**config.mk**
```make
export PLATFORM = ihp-sg13g2
export DESIGN_NAME = ex_muldiv_unit
export DESIGN_NICKNAME = d
export VERILOG_FILES = /design/src/rtl/sparc_ex_pkg.sv /design/src/rtl/ex_muldiv_unit.sv
export SDC_FILE = /design/constraint.sdc
export NUM_CORES = 1
export LEC_CHECK = 0
export ABC_AREA = 1
export BUFFER_PORTS_ARGS = -buffer_cell sg13g2_buf_2
export CORE_UTILIZATION = 60
export DETAILED_ROUTE_END_ITERATION = 6
export GPL_TIMING_DRIVEN = 0
export PLACE_DENSITY = 0.91
export SYNTH_ARGS = -nofsm -noshare
export SYNTH_HDL_FRONTEND = slang
export SYNTH_SLANG_ARGS = --single-unit
```
**constraint.sdc**
```tcl
create_clock -name clk -period 7.8 [get_ports clk]
set_input_delay 1.56 -clock clk [delete_from_list [all_inputs] [get_ports clk]]
set_output_delay 1.56 -clock clk [all_outputs]
set_load 0.02 [all_outputs]
```
**src/rtl/sparc_ex_pkg.sv**
```systemverilog
// Shared definitions for the SPARC V8 EX-stage multiply/divide unit.
//   - op3 encodings for UMUL/SMUL/UDIV/SDIV and their cc forms
//   - md_state_t: multiply/divide FSM states
//   - ICC_* bit positions within the {N,Z,V,C} icc vector
package sparc_ex_pkg;

  localparam logic [5:0] OP3_UMUL   = 6'h0A;
  localparam logic [5:0] OP3_SMUL   = 6'h0B;
  localparam logic [5:0] OP3_UDIV   = 6'h0E;
  localparam logic [5:0] OP3_SDIV   = 6'h0F;
  localparam logic [5:0] OP3_UMULCC = 6'h1A;
  localparam logic [5:0] OP3_SMULCC = 6'h1B;
  localparam logic [5:0] OP3_UDIVCC = 6'h1E;
  localparam logic [5:0] OP3_SDIVCC = 6'h1F;

  typedef enum logic [1:0] {IDLE, RUN, FIX, DONE} md_state_t;

  localparam int unsigned ICC_N = 3;
  localparam int unsigned ICC_Z = 2;
  localparam int unsigned ICC_V = 1;
  localparam int unsigned ICC_C = 0;

  function automatic logic is_muldiv_op3(input logic [5:0] op3);
    unique case (op3)
      OP3_UMUL, OP3_SMUL, OP3_UDIV, OP3_SDIV,
      OP3_UMULCC, OP3_SMULCC, OP3_UDIVCC, OP3_SDIVCC: is_muldiv_op3 = 1'b1;
      default:                                         is_muldiv_op3 = 1'b0;
    endcase
  endfunction

endpackage

```
**src/rtl/ex_muldiv_unit.sv**
```systemverilog
// Multi-cycle SPARC V8 integer multiply/divide unit in EX.
// Executes UMUL/SMUL/UDIV/SDIV (and cc forms) on magnitudes with one shared 64-bit
// shift register, then fixes up sign/saturation. Holds ID/EX via ex_ready while busy.
// Ports:
//   clk, reset        clock, synchronous active-high reset
//   md_op_in/op3_in   instruction op/op3 fields from ID/EX
//   md_valA_in        rs1 value; md_opB_in operand2; md_Y_in current Y
//   md_select         comb: instruction is a mul/div
//   ex_ready          comb: ID/EX may load next instruction
//   md_result_valid   result valid (DONE only)
//   md_result         rd value; md_Y_out/md_Y_write new Y (multiplies)
//   md_icc_out        {N,Z,V,C}; md_icc_write for cc variants
//   md_div_zero       divide by zero flagged (DONE only)
module ex_muldiv_unit
  import sparc_ex_pkg::*;
#(
  parameter int unsigned DATA_W = 32,
  parameter int unsigned CNT_W  = 5
) (
  input  logic              clk,
  input  logic              reset,
  input  logic [1:0]        md_op_in,
  input  logic [5:0]        md_op3_in,
  input  logic [DATA_W-1:0] md_valA_in,
  input  logic [DATA_W-1:0] md_opB_in,
  input  logic [DATA_W-1:0] md_Y_in,
  output logic              md_select,
  output logic              ex_ready,
  output logic              md_result_valid,
  output logic [DATA_W-1:0] md_result,
  output logic [DATA_W-1:0] md_Y_out,
  output logic              md_Y_write,
  output logic [3:0]        md_icc_out,
  output logic              md_icc_write,
  output logic              md_div_zero
);

  md_state_t           state_q, state_d;
  logic [CNT_W-1:0]    cnt_q, cnt_d;
  logic [63:0]         acc_q, acc_d;
  logic [DATA_W-1:0]   opnd_q, opnd_d;     // multiplicand or divisor magnitude
  logic                neg_q, neg_d;       // final result must be negated
  logic                is_div_q, is_div_d;
  logic                is_sgn_q, is_sgn_d;
  logic                is_cc_q, is_cc_d;
  logic                dz_q, dz_d;
  logic [DATA_W-1:0]   result_q, result_d;
  logic [DATA_W-1:0]   y_q, y_d;
  logic [3:0]          icc_q, icc_d;

  // Operand decode and magnitudes, only meaningful in IDLE.
  logic              in_div, in_sgn, a_neg, b_neg, y_neg;
  logic [DATA_W-1:0] a_mag, b_mag;
  logic [63:0]       dvd, dvd_mag;
  logic              pre_ovf;

  assign md_select = (md_op_in == 2'b10) && is_muldiv_op3(md_op3_in);
  assign in_div    = md_op3_in[2];
  assign in_sgn    = md_op3_in[0];
  assign a_neg     = in_sgn & md_valA_in[DATA_W-1];
  assign b_neg     = in_sgn & md_opB_in[DATA_W-1];
  assign y_neg     = in_sgn & md_Y_in[DATA_W-1];
  assign a_mag     = a_neg ? (~md_valA_in + 1'b1) : md_valA_in;
  assign b_mag     = b_neg ? (~md_opB_in + 1'b1) : md_opB_in;
  assign dvd       = {md_Y_in, md_valA_in};
  assign dvd_mag   = y_neg ? (~dvd + 64'd1) : dvd;
  // Quotient cannot fit in 32 bits when the upper dividend half already reaches the divisor.
  assign pre_ovf   = dvd_mag[63:32] >= b_mag;

  // One iteration step for each operation.
  logic [32:0]       mul_sum;
  logic [32:0]       div_shift;
  logic              div_ge;
  logic [63:0]       mul_step, div_step;

  assign mul_sum   = {1'b0, acc_q[63:32]} + (acc_q[0] ? {1'b0, opnd_q} : 33'd0);
  assign mul_step  = {mul_sum, acc_q[31:1]};
  // Restoring divide: remainder in [63:32], dividend bits shift out / quotient shifts in at [31:0].
  assign div_shift = {acc_q[63:32], acc_q[31]};
  assign div_ge    = div_shift >= {1'b0, opnd_q};
  assign div_step  = {div_ge ? 32'(div_shift - {1'b0, opnd_q}) : div_shift[31:0],
                      acc_q[30:0], div_ge};

  // Sign correction and saturation.
  logic [63:0]       prod;
  logic [DATA_W-1:0] quo, fix_res;
  logic              fix_ovf;

  assign prod = neg_q ? (~acc_q + 64'd1) : acc_q;
  assign quo  = acc_q[31:0];

  always_comb begin
    fix_res = quo;
    fix_ovf = 1'b0;
    if (!is_div_q) begin
      fix_res = prod[31:0];
    end else if (is_sgn_q) begin
      if (!neg_q) begin
        if (quo[31]) begin
          fix_res = 32'h7FFF_FFFF;
          fix_ovf = 1'b1;
        end
      end else if (quo > 32'h8000_0000) begin
        fix_res = 32'h8000_0000;
        fix_ovf = 1'b1;
      end else begin
        fix_res = ~quo + 1'b1;
      end
    end
  end

  always_comb begin
    state_d  = state_q;
    cnt_d    = cnt_q;
    acc_d    = acc_q;
    opnd_d   = opnd_q;
    neg_d    = neg_q;
    is_div_d = is_div_q;
    is_sgn_d = is_sgn_q;
    is_cc_d  = is_cc_q;
    dz_d     = dz_q;
    result_d = result_q;
    y_d      = y_q;
    icc_d    = icc_q;

    unique case (state_q)
      IDLE: begin
        if (md_select) begin
          is_div_d = in_div;
          is_sgn_d = in_sgn;
          is_cc_d  = md_op3_in[4];
          opnd_d   = b_mag;
          cnt_d    = CNT_W'(DATA_W - 1);
          dz_d     = 1'b0;
          y_d      = '0;
          icc_d    = '0;
          if (in_div) begin
            acc_d = dvd_mag;
            neg_d = y_neg ^ b_neg;
            if (md_opB_in == '0) begin
              dz_d     = 1'b1;
              result_d = '0;
              state_d  = DONE;
            end else if (pre_ovf) begin
              result_d = !in_sgn ? 32'hFFFF_FFFF :
                         (y_neg ^ b_neg) ? 32'h8000_0000 : 32'h7FFF_FFFF;
              icc_d[ICC_N] = result_d[31];
              icc_d[ICC_V] = 1'b1;
              state_d  = DONE;
            end else begin
              state_d = RUN;
            end
          end else begin
            acc_d   = {32'd0, a_mag};
            neg_d   = a_neg ^ b_neg;
            state_d = RUN;
          end
        end
      end
      RUN: begin
        acc_d = is_div_q ? div_step : mul_step;
        cnt_d = cnt_q - 1'b1;
        if (cnt_q == '0) state_d = FIX;
      end
      FIX: begin
        result_d     = fix_res;
        y_d          = is_div_q ? '0 : prod[63:32];
        icc_d        = '0;
        icc_d[ICC_N] = fix_res[31];
        icc_d[ICC_Z] = (fix_res == '0);
        icc_d[ICC_V] = fix_ovf;
        state_d      = DONE;
      end
      DONE: begin
        state_d = IDLE;
      end
      default: state_d = IDLE;
    endcase
  end

  always_ff @(posedge clk) begin
    if (reset) begin
      state_q  <= IDLE;
      cnt_q    <= '0;
      acc_q    <= '0;
      opnd_q   <= '0;
      neg_q    <= 1'b0;
      is_div_q <= 1'b0;
      is_sgn_q <= 1'b0;
      is_cc_q  <= 1'b0;
      dz_q     <= 1'b0;
      result_q <= '0;
      y_q      <= '0;
      icc_q    <= '0;
    end else begin
      state_q  <= state_d;
      cnt_q    <= cnt_d;
      acc_q    <= acc_d;
      opnd_q   <= opnd_d;
      neg_q    <= neg_d;
      is_div_q <= is_div_d;
      is_sgn_q <= is_sgn_d;
      is_cc_q  <= is_cc_d;
      dz_q     <= dz_d;
      result_q <= result_d;
      y_q      <= y_d;
      icc_q    <= icc_d;
    end
  end

  logic done;
  assign done            = (state_q == DONE);
  assign ex_ready        = reset | ((state_q == IDLE) & ~md_select) | done;
  assign md_result_valid = done;
  assign md_result       = result_q;
  assign md_Y_out        = y_q;
  assign md_icc_out      = icc_q;
  assign md_Y_write      = done & ~is_div_q;
  assign md_icc_write    = done & is_cc_q & ~dz_q;
  assign md_div_zero     = done & dz_q;

endmodule

```
==> impl_metrics.ini, run 1 <==
[outcome]
outcome = finished with violations
failed_checks = fanout limit

[sta]
fin_tns_setup_ns = 0
drv_fanout = 1
worst_pin_slew_ns = 0.340
setup_violations = 0
fin_crit_ns = 6.54
finalHoldViolCount = 0
slew_viol_final = 0
max_slew_margin_pct = 86.5
rsz0062_at_grt = false
skew_ns = 0.00706
fmax_ghz = 0.153
period_share_pct = 83.9

[die]
fp-row-count = 60
die_h_um = 264
initial_core_util_pct = 60.6
design.portCount = 180
dieWidth_um = 264
core_area_sq_um = 51800
die-area_sq_um = 69600
tapCellCount = 0

[detailed_routing]
wirelength_metal2_um = 39400
wl_per_cell_um = 27.8
dr_wl_metal3_um = 37400
viasPerCell = 6.56
finalWirelength_um = 92900
drt_iter0_drc = 2155
drtAntennaViolNets = 0
vias = 22000
routed-wl-metal4_um = 15300
drt_first_pass_iters = 6
drc = 0

[clock_network]
cts_sinks = 175
clock_latency_ns = 0.38
htreeDepth = 5
cts_setup_buffers = 0
numCtsBuffers = 49
root_buffer = buf_8
path_clk_slew_ns = 0.03
cts_tree = done
cts.repair.resized = 0
clk_path_buf_depth = 3
holdBufCountCts = 0

[grt]
overflow = 0
grt_pass1_vias = 20000
grt_pass1_wl_um = 140000
grtUsageTotal_pct = 17.2
antenna_found_initial = 0
grt_max_degree = 17

[worst_setup_path]
slowest_stage = buf_1
critical_path_class = in -> reg
max_stage_delay_ns = 0.28
crit_path_end_kind = flop
critPathRequiredTime_ns = 8.06
arrival_ns = 6.80
r2r-start = acc_q[31]
cp-start-kind = input pin
crit_path_start = md_valA_in[1]
path_max_fanout = 8
cp_common_cell = nor3_2

[synthesis]
yosysTopAreaCell = dfrbpq_1
syn_avg_cell_area_sq_um = 11.2
syn_area_sq_um = 31400
ys_ff_latch = 175
yosys_warnings = 1
synthDistinctLibCells = 34
synth_top_area_share_pct = 27.3
synthCells = 2793
yosysSeqAreaShare_pct = 27.3
synth_area_leaders = dfrbpq_1 27%, nand2_1 12%, a21oi_1 11%

[place]
place.gp.congestion = 0.544
numPlacedInstances = 3282
hpwl_um = 76100
port_buffers = 170

[worst_hold_path]
min_from = md_result[3]
min_path_type = reg -> reg

[run]
maxCapViolations = 0

[power_and_ir_drop]
ir_worst_vdd_mv = 4.98
cellLeakagePower_nw = 1140
finalPower_w = 0.00434
p_per_area_nw_per_um2 = 118

[layout]
nFillCells = 2571
final-seq-area_sq_um = 8570
num-nets-final = 3439
final_cells = 3346
post-route-util_pct = 71.1
n_antenna_cell = 0
syn_to_final_growth_pct = 17.3
final_layout_size_suffix_gt1_share_pct = 10.8
multi_input_area_sq_um = 18600
==> through the flow <==
stage | hold slack, ns | setup WS, ns | instance area [sq um]
floorplan | 0.263 | 2.72 | 32700
global placement | 0.276 | 1.66 | 34200
detailed placement | 0.279 | 0.991 | 35300
CTS | 0.289 | 1.38 | 36900
global route | 0.302 | 0.826 | 36900
finish | 0.287 | 1.26 | 36900
==> Yosys cell counts, drive strengths merged <==
cell	n
xnor2	73
or2	1
nand4	11
a22oi	23
dfrbpq	175
a21o	7
nand3	216
tiehi	1
buf	244
o21ai	216
and3	3
nor2	261
nor3	110
nand2b	68
a221oi	39
nand3b	26
a21oi	401
inv	295
nor4	4
tielo	1
xor2	28
nand2	523
and2	8
nor2b	59
==> registers in the layout, indices dropped and copies added, names as in the netlist <==
name and count:
acc_q 64, cnt_q 5, dz_q 1, is_cc_q 1, is_div_q 1, is_sgn_q 1, md_Y_out 32, md_icc_out 3
md_result 32, neg_q 1, opnd_q 32, state_q 2
==> final timing paths <==
check	to	slack (ns)	cells past startpoint
setup / recovery	md_result[5]	1.26	37
hold / removal	md_result[3]	0.29	2
setup reg to reg	acc_q[50]	2.67	43
hold reg to reg	md_result[3]	0.29	2
==> logic make-up after synthesis <==
logic type             Yosys count  share of synthesized area (%)
flip-flops                     175                           27.3
XOR/XNOR                       101                           4.67
AO/OA/AOI/OAI                  686                           20.8
AND/OR/NAND/NOR               1290                           33.9
buffers and inverters          539                           13.3
other                            2                         0.0462
==> layer usage <==
metal	share of wire (%)	global-route usage, %	vias to the layer above
Metal3	40	25.2	1969
Metal2	42	41.7	9700
Metal1	-	-	10200
Metal4	16	4.16	97
Metal5	0.84	0	-
==> layout by cell type (no fill, tap or decap), types with 3 or more instances in the layout <==
cell type	instances
nor2b_2	3
nor4_1	4
and3_1	3
buf_4	7
and2_1	8
inv_1	301
a21oi_1	397
nand3_1	216
xor2_1	28
o21ai_1	216
buf_16	25
inv_2	9
nor2b_1	56
nor2_2	23
buf_1	319
nand2_2	24
nor2_1	238
a221oi_1	39
buf_2	203
nand2_1	499
nand4_1	11
tiehi	175
buf_8	54
nor3_1	102
nor3_2	8
a22oi_1	23
xnor2_1	73
a21oi_2	4
nand2b_1	68
dfrbpq_1	175
a21o_1	7
nand3b_1	26
==> critical path, delay by kind of cell <==
| kind | cells | cell delay [ns] |
|---|---|---|
| AOI/OAI and AO/OA | 2 | 0.27 |
| and+or+nand+nor | 28 | 3.97 |
| buffers and inverters | 7 | 0.97 |
==> area by class of cell <==
type | count | share of cell area [%]
plain buffers | 244 | 6.96
clock inverters | 15 | 0.221
flip-flops and latches | 175 | 23.3
repair buffers | 315 | 7.04
multi-input cells | 2077 | 50.6
clock buffers | 49 | 4.08
tie cells | 176 | 3.47
inverters | 295 | 4.40
==> power breakdown <==
| group | total, W | internal [W] | switching (W) |
|---|---|---|---|
| sequential | 0.00144 | 0.00140 | 0.0000373 |
| combinational | 0.00195 | 0.000650 | 0.00130 |
| clock | 0.000947 | 0.000615 | 0.000331 |
| total | 0.00434 | 0.00267 | 0.00167 |
(Power assumes the default switching activity.)
==> run 2: changes to the inputs <==
--- a/config.mk
+++ b/config.mk
@@ -5,12 +5,12 @@
 export SDC_FILE = /design/constraint.sdc
 export NUM_CORES = 1
 export LEC_CHECK = 0
-export ABC_AREA = 1
+export ABC_AREA = 0
 export BUFFER_PORTS_ARGS = -buffer_cell sg13g2_buf_2
 export CORE_UTILIZATION = 60
 export DETAILED_ROUTE_END_ITERATION = 6
 export GPL_TIMING_DRIVEN = 0
-export PLACE_DENSITY = 0.91
+export PLACE_DENSITY = 0.9
 export SYNTH_ARGS = -nofsm -noshare
 export SYNTH_HDL_FRONTEND = slang
 export SYNTH_SLANG_ARGS = --single-unit
==> constraint.sdc (replaced) <==
create_clock -name clk -period 6.3 [get_ports clk]
set_input_delay 1.26 -clock clk [delete_from_list [all_inputs] [get_ports clk]]
set_output_delay 1.26 -clock clk [all_outputs]
set_load 0.02 [all_outputs]
==> run 2 against run 1 <==
The flow still finishes with violations (fanout limit); final cell count increased by 1.7%; sequential power increased by 7%; critical path depth decreased by 10; sequential share of layout area decreased by 1.5 points; core utilization decreased by 0.17 points; hold slack got worse by 0.0043 ns; total power decreased by 18%; global-route usage increased by 0.58 points; critical path type unchanged; largest power group is now registers.
==> impl_metrics.ini, run 2 <==
[outcome]
outcome = finished with violations
failed_checks = fanout limit

[clock_network]
cts_sinks = 175
cts_tree = done
root_buffer = buf_8
numCtsBuffers = 49
path_clk_slew_ns = 0.03
cts.repair.resized = 0
holdBufCountCts = 0
clk_path_buf_depth = 3
htreeDepth = 5
cts_setup_buffers = 0
clock_latency_ns = 0.39

[run]
maxCapViolations = 0

[detailed_routing]
drc = 0
wl_per_cell_um = 30.4
finalWirelength_um = 103000
drt_iter0_drc = 2830
drt_first_pass_iters = 6
drtAntennaViolNets = 0
viasPerCell = 6.83
vias = 23200

[layout]
mostFrequentLayoutCells = 477 x buf_1, 389 x nor2_1, 288 x a21oi_1
nFillCells = 2686
num-nets-final = 3495
final_layout_size_suffix_gt1_share_pct = 9.49
fin_area_sq_um = 39400
final_common_cell = buf_1
syn_to_final_growth_pct = 16.3
largest_register_ffs = 64
top_register = acc_q
n_antenna_cell = 0

[synthesis]
syn_avg_cell_area_sq_um = 12.0
synthCells = 2831
synth_ff_type = dfrbpq_1
yosysSeqAreaShare_pct = 25.3
synth_most_common_cell = nor2_1
synth_area_leaders = dfrbpq_1 25%, nor2_1 8.3%, xnor2_1 8.2%
yosysTopAreaCell = dfrbpq_1
synthDistinctLibCells = 42
netlist_top_cells_count = 389 x nor2_1, 291 x buf_1, 288 x a21oi_1
ys_ff_latch = 175
synth_top_area_share_pct = 25.3
yosys_warnings = 1
syn_area_sq_um = 33900

[worst_hold_path]
min_path_type = reg -> reg
whs_endpoint = md_Y_out[26]
min_from = md_Y_out[26]
hold_depth = 2

[place]
hpwl_um = 82800
port_buffers = 147
dpl_worst_slack_ns = 0.891
place.gp.congestion = 0.586
placed_area_sq_um = 37900

[sta]
hold_slack_ns = 0.283
setup_violations = 0
max_slew_margin_pct = 76.0
finalHoldViolCount = 0
fin_tns_setup_ns = 0
period_share_pct = 82.5
slew_viol_final = 0
fin_crit_ns = 5.20
worst_pin_slew_ns = 0.601
rsz0062_at_grt = false
fmax_ghz = 0.192
skew_ns = 0.00937
timing.final.ws_setup_ns = 1.10
drv_fanout = 1

[die]
dieWidth_um = 273
design.portCount = 180
initial_core_util_pct = 61.0
core_area_sq_um = 55600
fp-row-count = 62
die-area_sq_um = 74400
die_h_um = 273
tapCellCount = 0

[worst_setup_path]
reg2reg_depth = 27
critical_path_class = in -> reg
crit_path_end_kind = flop
path_max_fanout = 8
worstReg2RegEnd = acc_q[47]
reg2reg_slack_ns = 1.75
cp-start-kind = input pin
arrival_ns = 5.45
r2r-start = opnd_q[8]
critPathRequiredTime_ns = 6.56

[power_and_ir_drop]
ir_worst_vdd_mv = 5.21
p_per_area_nw_per_um2 = 90.6
cellLeakagePower_nw = 1230

[grt]
grt_pass1_wl_um = 154000
antenna_found_initial = 0
grt_pass1_vias = 21300
grtUsageTotal_pct = 17.8
overflow = 0
grt_max_degree = 17
[run 2: changes by cell type in the layout (fill, tap and decap cells not counted), sizes merged, moves of 44 or more]
cell | previous run | this run
a21oi | 401 | 291
inv | 310 | 127
xnor2 | 73 | 192
o21ai | 216 | 271
a21o | 7 | 51
nand2 | 523 | 261
a22oi | 23 | 72
nor2 | 261 | 406
a221oi | 39 | 86
or2 | 1 | 47
buf | 608 | 742
nand3 | 216 | 53
[run 2: power by group]
part	switching [W]	internal [W]
clock	0.000405	0.000762
combinational	0.000544	0.000316
sequential	0.00000549	0.00154
total	0.000955	0.00262
[run 2: stage by stage]
| step | power [W] | util [%] | instances |
|---|---|---|---|
| 2_1_floorplan | 0.00213 | - | 3005 |
| 3_3_place_gp | 0.00230 | 65.7 | 3152 |
| 3_5_place_dp | 0.00237 | 68.1 | 3338 |
| 4_1_cts | 0.00353 | 71.0 | 3402 |
| 5_1_grt | 0.00367 | 71.0 | 3402 |
| 6_report | 0.00357 | 71.0 | 3402 |
[run 2: layout make-up]
class / count / area [sq um] / share of cell area [%]
timing repair buffer: 333 / 2680 / 6.80
clock inverter: 15 / 81.6 / 0.207
multi-input combinational: 2182 / 21700 / 55.0
clock buffer: 49 / 1500 / 3.81
inverter: 112 / 611 / 1.55
sequential: 175 / 8570 / 21.7
buffer: 360 / 3000 / 7.61
tie: 176 / 1280 / 3.24
[run 2: layer usage]
layer	global-route usage, %	vias to the layer above	routed length (um)
Metal5	0.980	-	2630
Metal4	2.74	191	14400
Metal3	28.7	2123	45600
Metal2	40.1	10300	40700
Metal1	-	10600	-
[run 2: how the worst max path moves through the flow]
stage,startpoint,to,slack (ns),cells past startpoint
after floorplan,md_valA_in[0],md_result[1],2.20,24
after global placement,md_valA_in[0],md_result[31],1.27,23
after detailed placement,md_valA_in[0],md_result[11],0.89,27
after CTS,md_valA_in[0],md_result[19],1.25,27
after global routing,md_valA_in[0],md_result[19],1.03,27
final,md_valA_in[0],md_result[19],1.10,27
[run 2: cells by family (layout without fill, tap and decap cells)]
family	after synthesis	after routing	synth area share (%)
AO/OA/AOI/OAI	771	771	23.0
other	2	176	0.0428
multiplexers	38	38	2.03
buffers and inverters	472	869	10.7
XOR/XNOR	246	246	10.5
AND/OR/NAND/NOR	1127	1127	28.5
flip-flops	175	175	25.3
[run 2: critical path, cell delays in order]
cell	delay, ns
buf_4	0.08
nor4_2	0.20
and4_1	0.21
buf_2	0.10
nand4_1	0.11
buf_4	0.13
nor3_1	0.11
buf_4	0.16
and4_1	0.14
buf_2	0.09
buf_4	0.09
buf_1	0.16
nand3_1	0.12
a221oi_1	0.33
xnor2_1	0.17
o21ai_1	0.06
or4_1	0.20
o21ai_1	0.09
nand4_1	0.48
a21o_2	0.28
buf_8	0.10
buf_16	0.08
buf_1	0.19
buf_8	0.14
buf_1	0.20
nor2_2	0.12
nor3_2	0.05
